### config.mk
export PLATFORM = ihp-sg13g2
export DESIGN_NAME = mc_core
export DESIGN_NICKNAME = d
export VERILOG_FILES = /design/src/rtl/mc_core_pkg.sv /design/src/rtl/mc_regfile.sv /design/src/rtl/mc_core.sv
export SDC_FILE = /design/constraint.sdc
export NUM_CORES = 2
export LEC_CHECK = 0
export ABC_AREA = 1
export BUFFER_PORTS_ARGS = -buffer_cell sg13g2_buf_4
export CORE_MARGIN = 25
export CORE_UTILIZATION = 30
export CTS_CLUSTER_SIZE = 5
export DETAILED_ROUTE_END_ITERATION = 6
export RECOVER_POWER = 25
export REMOVE_ABC_BUFFERS = 1
export SYNTH_ARGS = -nofsm -noshare
export SYNTH_HDL_FRONTEND = slang
export SYNTH_SLANG_ARGS = --single-unit
### constraint.sdc
create_clock -name clk -period 32.7 [get_ports clk]
set_clock_uncertainty 0.15 [all_clocks]
set_input_delay 4.905 -clock clk [delete_from_list [all_inputs] [get_ports clk]]
set_output_delay 4.905 -clock clk [all_outputs]
set_load 0.02 [all_outputs]
### src/rtl/mc_core_pkg.sv
// rtl/mc_core_pkg.sv - shared state, opcode/funct and ALU-operation definitions for mc_core
package mc_core_pkg;

  typedef enum logic [2:0] {
    ST_FETCH,
    ST_DECODE,
    ST_EXEC,
    ST_MEM,
    ST_WB,
    ST_HALT
  } state_e;

  typedef enum logic [2:0] {
    ALU_ADD,
    ALU_SUB,
    ALU_AND,
    ALU_OR,
    ALU_SLT
  } alu_op_e;

  localparam logic [5:0] OP_RTYPE = 6'b000000;
  localparam logic [5:0] OP_ADDI  = 6'b001000;
  localparam logic [5:0] OP_LW    = 6'b100011;
  localparam logic [5:0] OP_SW    = 6'b101011;
  localparam logic [5:0] OP_BEQ   = 6'b000100;
  localparam logic [5:0] OP_J     = 6'b000010;
  localparam logic [5:0] OP_HALT  = 6'b111111;

  localparam logic [5:0] FN_ADD = 6'b100000;
  localparam logic [5:0] FN_SUB = 6'b100010;
  localparam logic [5:0] FN_AND = 6'b100100;
  localparam logic [5:0] FN_OR  = 6'b100101;
  localparam logic [5:0] FN_SLT = 6'b101010;

endpackage

### src/rtl/mc_regfile.sv
// rtl/mc_regfile.sv - 32-entry register file, two read ports, one write port, r0 hardwired to zero
module mc_regfile #(
  parameter int DATA_W = 32
) (
  input  logic              clk,
  input  logic              reset,
  input  logic [4:0]        raddr_a_i,
  output logic [DATA_W-1:0] rdata_a_o,
  input  logic [4:0]        raddr_b_i,
  output logic [DATA_W-1:0] rdata_b_o,
  input  logic              we_i,
  input  logic [4:0]        waddr_i,
  input  logic [DATA_W-1:0] wdata_i
);

  logic [DATA_W-1:0] regs_q [32];

  always_ff @(posedge clk or posedge reset) begin
    if (reset) begin
      for (int i = 0; i < 32; i++) begin
        regs_q[i] <= '0;
      end
    end else if (we_i && (waddr_i != 5'd0)) begin
      regs_q[waddr_i] <= wdata_i;
    end
  end

  assign rdata_a_o = (raddr_a_i == 5'd0) ? '0 : regs_q[raddr_a_i];
  assign rdata_b_o = (raddr_b_i == 5'd0) ? '0 : regs_q[raddr_b_i];

endmodule

### src/rtl/mc_core.sv
// rtl/mc_core.sv - multi-cycle core sequencing FETCH/DECODE/EXEC/MEM/WB around mc_regfile
module mc_core
  import mc_core_pkg::*;
#(
  parameter int                DATA_W   = 32,
  parameter int                ADDR_W   = 16,
  parameter logic [ADDR_W-1:0] RESET_PC = '0
) (
  input  logic              clk,
  input  logic              reset,
  output logic              mem_req,
  output logic              mem_we,
  output logic [ADDR_W-1:0] mem_addr,
  output logic [DATA_W-1:0] mem_wdata,
  input  logic [DATA_W-1:0] mem_rdata,
  input  logic              mem_ready,
  output logic              halted,
  output logic              err,
  output logic [ADDR_W-1:0] pc,
  output logic [31:0]       retired
);

  state_e            state_q;
  alu_op_e           alu_op_q;
  logic [ADDR_W-1:0] pc_q;
  logic [31:0]       ir_q;
  logic [31:0]       retired_q;
  logic [DATA_W-1:0] a_q;
  logic [DATA_W-1:0] b_q;
  logic [DATA_W-1:0] res_q;
  logic              err_q;
  logic              halted_q;

  logic [5:0]        opcode;
  logic [5:0]        funct;
  logic [4:0]        rs;
  logic [4:0]        rt;
  logic [4:0]        rd;
  logic [DATA_W-1:0] imm_ext;
  logic [DATA_W-1:0] alu_b;
  logic [DATA_W-1:0] alu_y;
  logic [DATA_W-1:0] rf_rdata_a;
  logic [DATA_W-1:0] rf_rdata_b;
  logic              rf_we;
  logic [4:0]        rf_waddr;

  assign opcode  = ir_q[31:26];
  assign rs      = ir_q[25:21];
  assign rt      = ir_q[20:16];
  assign rd      = ir_q[15:11];
  assign funct   = ir_q[5:0];
  assign imm_ext = DATA_W'($signed(ir_q[15:0]));
  assign alu_b   = (opcode == OP_RTYPE) ? b_q : imm_ext;

  always_comb begin
    alu_y = a_q + alu_b;
    case (alu_op_q)
      ALU_ADD: alu_y = a_q + alu_b;
      ALU_SUB: alu_y = a_q - alu_b;
      ALU_AND: alu_y = a_q & alu_b;
      ALU_OR:  alu_y = a_q | alu_b;
      ALU_SLT: alu_y = DATA_W'($signed(a_q) < $signed(alu_b));
      default: alu_y = a_q + alu_b;
    endcase
  end

  // Reset gates the request combinationally so an in-flight transfer is abandoned at once.
  assign mem_req   = !reset && ((state_q == ST_FETCH) || (state_q == ST_MEM));
  assign mem_we    = (state_q == ST_MEM) && (opcode == OP_SW);
  assign mem_addr  = (state_q == ST_MEM) ? res_q[ADDR_W-1:0] : pc_q;
  assign mem_wdata = b_q;

  assign rf_we    = (state_q == ST_WB);
  assign rf_waddr = (opcode == OP_RTYPE) ? rd : rt;

  mc_regfile #(.DATA_W(DATA_W)) u_regfile (
    .clk       (clk),
    .reset     (reset),
    .raddr_a_i (rs),
    .rdata_a_o (rf_rdata_a),
    .raddr_b_i (rt),
    .rdata_b_o (rf_rdata_b),
    .we_i      (rf_we),
    .waddr_i   (rf_waddr),
    .wdata_i   (res_q)
  );

  always_ff @(posedge clk or posedge reset) begin
    if (reset) begin
      state_q   <= ST_FETCH;
      alu_op_q  <= ALU_ADD;
      pc_q      <= RESET_PC;
      ir_q      <= '0;
      retired_q <= '0;
      a_q       <= '0;
      b_q       <= '0;
      res_q     <= '0;
      err_q     <= 1'b0;
      halted_q  <= 1'b0;
    end else begin
      case (state_q)
        ST_FETCH: begin
          if (mem_ready) begin
            ir_q    <= mem_rdata[31:0];
            pc_q    <= pc_q + ADDR_W'(1);
            state_q <= ST_DECODE;
          end
        end
        ST_DECODE: begin
          a_q      <= rf_rdata_a;
          b_q      <= rf_rdata_b;
          alu_op_q <= ALU_ADD;
          state_q  <= ST_EXEC;
          case (opcode)
            OP_RTYPE: begin
              case (funct)
                FN_ADD: alu_op_q <= ALU_ADD;
                FN_SUB: alu_op_q <= ALU_SUB;
                FN_AND: alu_op_q <= ALU_AND;
                FN_OR:  alu_op_q <= ALU_OR;
                FN_SLT: alu_op_q <= ALU_SLT;
                default: begin
                  err_q    <= 1'b1;
                  halted_q <= 1'b1;
                  state_q  <= ST_HALT;
                end
              endcase
            end
            OP_ADDI, OP_LW, OP_SW, OP_BEQ: ;
            OP_J: begin
              pc_q      <= ADDR_W'(ir_q[25:0]);
              retired_q <= retired_q + 32'd1;
              state_q   <= ST_FETCH;
            end
            OP_HALT: begin
              halted_q  <= 1'b1;
              retired_q <= retired_q + 32'd1;
              state_q   <= ST_HALT;
            end
            default: begin
              err_q    <= 1'b1;
              halted_q <= 1'b1;
              state_q  <= ST_HALT;
            end
          endcase
        end
        ST_EXEC: begin
          if (opcode == OP_BEQ) begin
            // pc_q already points past the branch, so the offset is relative to PC+1.
            if (a_q == b_q) begin
              pc_q <= pc_q + ADDR_W'($signed(ir_q[15:0]));
            end
            retired_q <= retired_q + 32'd1;
            state_q   <= ST_FETCH;
          end else begin
            res_q   <= alu_y;
            state_q <= ((opcode == OP_LW) || (opcode == OP_SW)) ? ST_MEM : ST_WB;
          end
        end
        ST_MEM: begin
          if (mem_ready) begin
            if (opcode == OP_SW) begin
              retired_q <= retired_q + 32'd1;
              state_q   <= ST_FETCH;
            end else begin
              res_q   <= mem_rdata;
              state_q <= ST_WB;
            end
          end
        end
        ST_WB: begin
          retired_q <= retired_q + 32'd1;
          state_q   <= ST_FETCH;
        end
        ST_HALT: state_q <= ST_HALT;
        default: state_q <= ST_HALT;
      endcase
    end
  end

  assign halted  = halted_q;
  assign err     = err_q;
  assign pc      = pc_q;
  assign retired = retired_q;

endmodule

### ihp-sg13g2_excerpts/config.mk
# From ihp-sg13g2/config.mk (excerpt)
# The design's config.mk overrides what is set with ?=.
export DONT_USE_CELLS += \
sg13g2_lgcp_1 \
sg13g2_sighold \
sg13g2_slgcp_1 \
sg13g2_dfrbp_2
export MIN_ROUTING_LAYER    ?= Metal2
export MAX_ROUTING_LAYER    ?= Metal5
### ihp-sg13g2_excerpts/tech.lef
# From ihp-sg13g2/lef/sg13g2_tech.lef (excerpt)
LAYER Metal1
  TYPE ROUTING ;
  DIRECTION HORIZONTAL ;
  PITCH 0.42 ;
  WIDTH 0.16 ;
END Metal1
LAYER Metal2
  TYPE ROUTING ;
  DIRECTION VERTICAL ;
  PITCH 0.48 ;
  WIDTH 0.20 ;
END Metal2
LAYER Metal3
  TYPE ROUTING ;
  DIRECTION HORIZONTAL ;
  PITCH 0.42 ;
  WIDTH 0.20 ;
END Metal3
LAYER Metal4
  TYPE ROUTING ;
  DIRECTION VERTICAL ;
  PITCH 0.48 ;
  WIDTH 0.20 ;
END Metal4
LAYER Metal5
  TYPE ROUTING ;
  DIRECTION HORIZONTAL ;
  PITCH 0.42 ;
  WIDTH 0.20 ;
END Metal5
# From ihp-sg13g2/lef/sg13g2_stdcell.lef (excerpt)
SITE CoreSite
  CLASS CORE ;
  SIZE 0.48 BY 3.78 ;
END CoreSite
### ihp-sg13g2_excerpts/setRC.tcl
# From ihp-sg13g2/setRC.tcl (excerpt)
# Resistance in kohm and capacitance in pF, per um of wire. Final timing uses extracted values instead.
set_layer_rc -layer Metal2 -resistance 2.53519E-03 -capacitance 1.69121E-04
set_layer_rc -layer Metal3 -resistance 1.54329E-03 -capacitance 1.82832E-04
set_layer_rc -layer Metal4 -resistance 6.31424E-04 -capacitance 1.66454E-04
set_layer_rc -layer Metal5 -resistance 6.84051E-04 -capacitance 8.57431E-05
set_wire_rc -signal -resistance 2.07259E-03 -capacitance 1.73072E-04
set_wire_rc -clock -resistance 2.48603E-03 -capacitance 1.44812E-04
### ihp-sg13g2_excerpts/cells.lib
/* Excerpt of the cell library that the flow read, with its values unchanged. Cells: for some kinds
   of gate, the type with the most total area after synthesis. Some cells of the worst setup path
   after synthesis are included. Some of that path's arcs have their delay table, with only the
   index points near the path's slews and loads. Of an arc's conditions, only those that set its
   delay on the path are kept. The other tables are samples, cut to their first index points. Other
   cells, attributes and tables are omitted. */
/* ihp-sg13g2/lib/sg13g2_stdcell_typ_1p20V_25C.lib */
library (sg13g2_stdcell_typ_1p20V_25C) {
  delay_model : table_lookup;
  capacitive_load_unit (1,pf);
  leakage_power_unit : "1pW";
  time_unit : "1ns";
  voltage_unit : "1V";
  input_threshold_pct_fall : 50;
  input_threshold_pct_rise : 50;
  nom_temperature : 25;
  nom_voltage : 1.2;
  output_threshold_pct_fall : 50;
  output_threshold_pct_rise : 50;
  slew_lower_threshold_pct_fall : 20;
  slew_lower_threshold_pct_rise : 20;
  slew_upper_threshold_pct_fall : 80;
  slew_upper_threshold_pct_rise : 80;
  operating_conditions (sg13g2_stdcell_typ_1p20V_25C) {
    process : 1;
    temperature : 25;
    voltage : 1.2;
  }
  power_lut_template (POWER_7x7ds1) {
    variable_1 : input_transition_time;
    variable_2 : total_output_net_capacitance;
  }
  lu_table_template (TIMING_DELAY_7x7ds1) {
    variable_1 : input_net_transition;
    variable_2 : total_output_net_capacitance;
  }
  power_lut_template (passive_POWER_7x1ds1) {
    variable_1 : input_transition_time;
  }
  cell (sg13g2_a21oi_1) {
    area : 9.072;
    cell_leakage_power : 114.477;
    pin (Y) {
      direction : "output";
      function : "!((A1*A2)+B1)";
      timing () {
        related_pin : "B1";
        timing_sense : negative_unate;
        timing_type : combinational;
        when : "(A1 * !A2)";
        cell_rise (TIMING_DELAY_7x7ds1) {
          index_1 ("0.0186, 0.0966");
          index_2 ("0.001, 0.0234");
          values ( \
            "0.0442518, 0.177882", \
            "0.0714742, 0.213119" \
          );
        }
      }
    }
    pin (A1) {
      direction : "input";
      capacitance : 0.00301392;
    }
    pin (A2) {
      direction : "input";
      capacitance : 0.00304949;
    }
    pin (B1) {
      direction : "input";
      capacitance : 0.00287829;
    }
  }
  cell (sg13g2_buf_1) {
    area : 7.2576;
    cell_leakage_power : 110.317;
    pin (X) {
      direction : "output";
      function : "A";
    }
    pin (A) {
      direction : "input";
      capacitance : 0.00226339;
    }
  }
  cell (sg13g2_dfrbpq_1) {
    area : 48.9888;
    cell_leakage_power : 510.516;
    pin (Q) {
      direction : "output";
      function : "IQ";
    }
    pin (CLK) {
      direction : "input";
      capacitance : 0.00276968;
      internal_power () {
        rise_power (passive_POWER_7x1ds1) {
          index_1 ("0.0186, 0.0966, 0.174");
          values ( \
            "0.0110468, 0.0106605, 0.0106869" \
          );
        }
      }
    }
    pin (D) {
      direction : "input";
      capacitance : 0.00141962;
    }
    pin (RESET_B) {
      direction : "input";
      capacitance : 0.00508666;
    }
    ff (IQ,IQN) {
      clear : "RESET_B'";
      clocked_on : "CLK";
      next_state : "D";
    }
  }
  cell (sg13g2_nand2_1) {
    area : 7.2576;
    cell_leakage_power : 81.2456;
    pin (Y) {
      direction : "output";
      function : "!(A*B)";
    }
    pin (A) {
      direction : "input";
      capacitance : 0.00288593;
    }
    pin (B) {
      direction : "input";
      capacitance : 0.00297812;
    }
  }
  cell (sg13g2_o21ai_1) {
    area : 9.072;
    cell_leakage_power : 126.64;
    pin (Y) {
      direction : "output";
      function : "!((A1+A2)*B1)";
      internal_power () {
        related_pin : "B1";
        rise_power (POWER_7x7ds1) {
          index_1 ("0.0186, 0.0966");
          index_2 ("0.001, 0.0234, 0.039");
          values ( \
            "0.00172614, 0.00224959, 0.00224182", \
            "0.00156982, 0.00200902, 0.00204874" \
          );
        }
      }
    }
    pin (A1) {
      direction : "input";
      capacitance : 0.00337155;
    }
    pin (A2) {
      direction : "input";
      capacitance : 0.0033406;
    }
    pin (B1) {
      direction : "input";
      capacitance : 0.00320963;
    }
  }
}
== Word-level counts from Yosys, hierarchy flattened ==
Cells that the tools add are included.
Word-level totals
  register bits: 1208
  input bits: 35
  output and inout port bits: 100
Operators by class
  $add $sub $neg: 5
  muxes and demuxes: 42
  bitwise operators: 7
  order comparisons: 5
  eq/ne operators: 30
  reductions and logical operators: 27
Operator list (number)
  1024-bit bitwise mux: 1
  32-bit 2-to-1 mux: 15
  32-bit binary-select mux with 5-bit select: 2
  32-bit one-hot mux with 4 select lines: 2
  32-bit demux with 5-bit select: 1
  16-bit 2-to-1 mux: 5
  32-bit one-hot mux with 2 select lines: 1
  6-bit equality test, second input constant: 8
  16-bit one-hot mux with 3 select lines: 1
  32-bit by 1-bit adder with 32-bit output, second input constant: 1
  32-bit adder: 1
  32-bit bitwise AND: 1
  32-bit equality test: 1
  32-bit < comparator: 1
  32-bit bitwise OR: 1
  32-bit subtractor: 1
  3-bit 2-to-1 mux: 7
  6-bit greater-or-equal comparator, second input constant: 3
  5-bit NOT with 6-bit output: 3
  16-bit by 1-bit adder with 16-bit output, second input constant: 1
  16-bit adder: 1
  2-bit inequality test, second input constant: 8
  3-bit one-hot mux with 5 select lines: 1
  3-bit by 2-bit equality test with 1-bit output, second input constant: 4
  other kinds (31): 45

== Logic depth before layout (Yosys ltp) ==
  word-level depth: 8
  depth in mapped cells: 62
  gate-level depth less buffers: 59

== Modules after synthesis ==
A second synthesis with hierarchy kept.
Second synthesis, totals
  cell total of the unflattened synthesis: 9638
  area, all modules: 131489.0 µm²
By module, submodules not included
  mc_regfile: instances 1, cells each 7943, seq. area each 48596.9 µm², area each 109442.7 µm²
  mc_core: instances 1, cells each 1695, seq. area each 9013.9 µm², area each 22046.3 µm²

== Worst setup path after synthesis ==
OpenSTA, ideal clock, no wires.
  kind: input to output
  start: input reset
  end: output mem_req
  required time: 27645 ps
  stages: 1
  arrival: 5054 ps
  path slack: 22591 ps
  path through: a21oi_1
Between the ends
  longest elaborated chain between the ends: 2
Ends and longest elaborated chain
  from (decl): RTL line mc_core.sv:10  | input logic reset,
  1-bit zero test (no source line)
  1-bit logical AND: RTL line mc_core.sv:68  | assign mem_req = !reset && ((state_q == ST_FETCH) || (state_q == ST_MEM));
  to (decl): RTL line mc_core.sv:11  | output logic mem_req,
Every way passes these cells.

== Final worst setup path ==
Same ends and word-level chain as after synthesis.

== Use of the excerpt's cells after synthesis ==
Instances and area
  dfrbpq_1: number 1176, area of all instances 57610.8 µm²
  o21ai_1: number 2074, area of all instances 18815.3 µm²
  nand2_1: number 1539, area of all instances 11169.4 µm²
  a21oi_1: number 757, area of all instances 6867.5 µm²
  buf_1: number 788, area of all instances 5719.0 µm²
  types not in the excerpt (28): number 2400, area of all instances 21214.0 µm²
  all cells: number 8734, area of all instances 121396.1 µm²

== Cell delays on the worst setup path before layout ==
OpenSTA, ideal clock, no wires.
Launch
  kind: input to output
  arrival at the input port: 4.9050 ns
Arcs
  a21oi_1: arc B1->Y, edges fall->rise, input slew 0.0000 ns, output load 0.0200 pF, cell delay 0.1495 ns, arrival at the output 5.0545 ns
At the end point
  arrival: 5.0545 ns
  required time: 27.6450 ns
  path slack: 22.5905 ns

==> metrics <==
status=complete, but fails checks; failing checks=max-fanout violations; sequential-to-total area share from yosys stat=47.5%; drt via density=7.46; routability congestion estimate=0.551; Max Root-Sink Buffers=4; share of cells above drive strength 1=about 6%; Setup-failing EPs final=0; Synth warnings=1; hold crit path type=flip-flop to flip-flop; post_cts resized=0; total wire length=401000 microns; Fillers=25697; 1st-pass router iterations=6; Period minus WS final=10220 ps; Area Overhead vs Synth=16.5%; Crit. End Element=output pin; post-synthesis cell area=121000 sq um; diodes inserted=0; FF-to-FF End=res_q[0]; Seq cells post-synth=roughly 1200; Finished Core Util=between 30% and 40%; Worst setup SP type=input pin; hold path endpoint=retired[31]; clock root buffer=buf_16; Post-CTS Setup Inserts=0; largest net degree at the start of global routing=17; FF-to-FF Start=ir_q[30]; die span in x=686 microns; crit share post-route=31.3%; worst skew pair latency=450 ps; DR DRC count=0; PwrDens=53.7 nW/um^2; max-fanout violation count=1; Die Y=approximately 690 microns; Post-Synthesis Cells=roughly 8700; CP Buf/Inv Count=2; post-DP HPWL=between 300000 and 400000 microns; Cell variety after synth=33; unrepaired setup endpoints after global routing=no; r2r worst-path depth=between 50 and 60; Total GRT Usage=10.5%; Crit Path Max Fanout=2; Reg2Reg Setup Slack=27010 ps; CP max stage cell=buf_4; # rows=167; die area=471000 sq um; Crit path max-delay family=buffers and inverters; initial antenna violation count=3; critical path cell sequence=buf_4 > a21oi_1 > buf_4; I/O pin total=135; core area=about 400000 sq um; Avg Inst Size Synth=13.9 sq um; most common cell after layout, fill and taps aside=o21ai_1; most frequent cells in the layout=o21ai_1, nand2_1, buf_1; max_cap viols=0; Worst Path Arrival=5170 ps; grt total ovfl=0; P_leak=between 15000 and 20000 nW; Worst VDD drop=2.67 mV; final antenna-violating net count=0; Slew Viols, Final=0; CP dominant cell by count=buf_4; Max Freq=approximately 98 MHz; setup TNS=0 ps; drt wl/cell=41.5 microns; # hold bufs at CTS=0; n_taps=0; Final #Nets=9682; htree depth=6; hold_sp=retired[31]; worst setup path class=input pin to output pin; Worst-Margin Slew=around 860 ps; Hold Vio Cnt, Final=0; total CTS buffers=317; first-pass GRT wire length=563000 microns; DR iter-0 viols=7145; Port Buf Inserts=approximately 130; WP data required=27640 ps; clock sink count=1176; CTS tree=built; worst relative slew slack=65.7%; clk slew on worst S/H paths=20 ps; vias in the first global route=66659; crit-path max cell delay=130 ps; total power=7.60 mW; initial cell density of the core=30.3%; vias post-DR=slightly above 70000; worst hold stages=1
==> worst max-delay path by stage <==
stage,from,to,slack [ps],cells past startpoint
2_1_floorplan,reset,a_q[0],7760,1
3_3_place_gp,reset,mem_req,22460,3
3_5_place_dp,reset,mem_req,22480,3
4_1_cts,reset,mem_req,22470,3
5_1_grt,reset,mem_req,22440,3
6_report,reset,mem_req,22480,3
==> flip-flops by register name, indices dropped and copies added (netlist names), 3 cells and up <==
name	flops
a_q	32
mem_wdata	32
state_q	3
retired	32
ir_q	32
pc	16
res_q	32
alu_op_q	3
u_regfile.regs_q	992
==> cell usage after synthesis <==
cell | count | area, sq um
buf_2 | 1 | 9.07
buf_8 | 16 | 377
nor2_2 | 19 | 207
inv_1 | 692 | 3770
buf_1 | 788 | 5720
o21ai_1 | 2074 | 18800
inv_4 | 1 | 10.9
a21oi_2 | 14 | 203
nand2b_1 | 150 | 1360
mux2_1 | 7 | 127
a21oi_1 | 757 | 6870
nand2_2 | 64 | 697
nand3_1 | 491 | 4450
buf_16 | 8 | 363
nand2_1 | 1539 | 11200
nor2b_1 | 15 | 136
nand4_1 | 66 | 719
xor2_1 | 30 | 435
buf_4 | 6 | 87.1
a21o_1 | 30 | 381
inv_2 | 6 | 43.5
dfrbpq_1 | 1176 | 57600
nor3_2 | 1 | 16.3
and3_1 | 3 | 38.1
nor4_1 | 17 | 185
nor2_1 | 333 | 2420
xnor2_1 | 49 | 711
nor3_1 | 45 | 408
a221oi_1 | 100 | 1450
and2_1 | 10 | 90.7
nand2b_2 | 1 | 14.5
nand3b_1 | 34 | 432
a22oi_1 | 191 | 2070
==> metal layers <==
layer	GRT usage, %	vias to the layer above	wire (microns)
Metal5	0.194	-	3350
Metal3	18.1	4888	190000
Metal2	22.9	34699	168000
Metal4	1.37	204	40500
Metal1	-	32364	-
==> cells by family (layout without fill, tap and decap cells) <==
group	count (synthesis)	after routing	share of synthesized area (%)
AO/OA/AOI/OAI	3166	3166	24.5
XOR/XNOR	79	79	0.945
buffers and inverters	1518	2451	8.55
flip-flops	1176	1176	47.5
multiplexers	7	7	0.105
AND/OR/NAND/NOR	2788	2788	18.4
==> final cells by class <==
| cell class | instances | area, sq um | share of cell area (%) |
|---|---|---|---|
| sequential | 1176 | 57600 | 40.7 |
| timing repair buffer | 1413 | 11200 | 7.94 |
| clock buffer | 338 | 15300 | 10.8 |
| multi-input combinational | 6040 | 53400 | 37.8 |
| inverter | 699 | 3820 | 2.70 |
| clock inverter | 1 | 5.44 | 0.00385 |
==> power breakdown <==
part	internal, mW	switching, mW	total, mW
Sequential	2.67	0.289	2.96
Combinational	0.722	1.80	2.52
Clock	1.50	0.598	2.11
==> stage by stage <==
stage / hold WS, ps / area [sq um] / std cells / setup WS (ps)
global placement: 128 / 126000 / 9328 / 22460
global route: 145 / 141000 / 9667 / 22440
finish: 133 / 141000 / 9667 / 22480
floorplan: 118 / 115000 / 7915 / 7760
detailed placement: 128 / 126000 / 9328 / 22480
CTS: 135 / 141000 / 9667 / 22470
(Power assumes the default switching activity.)
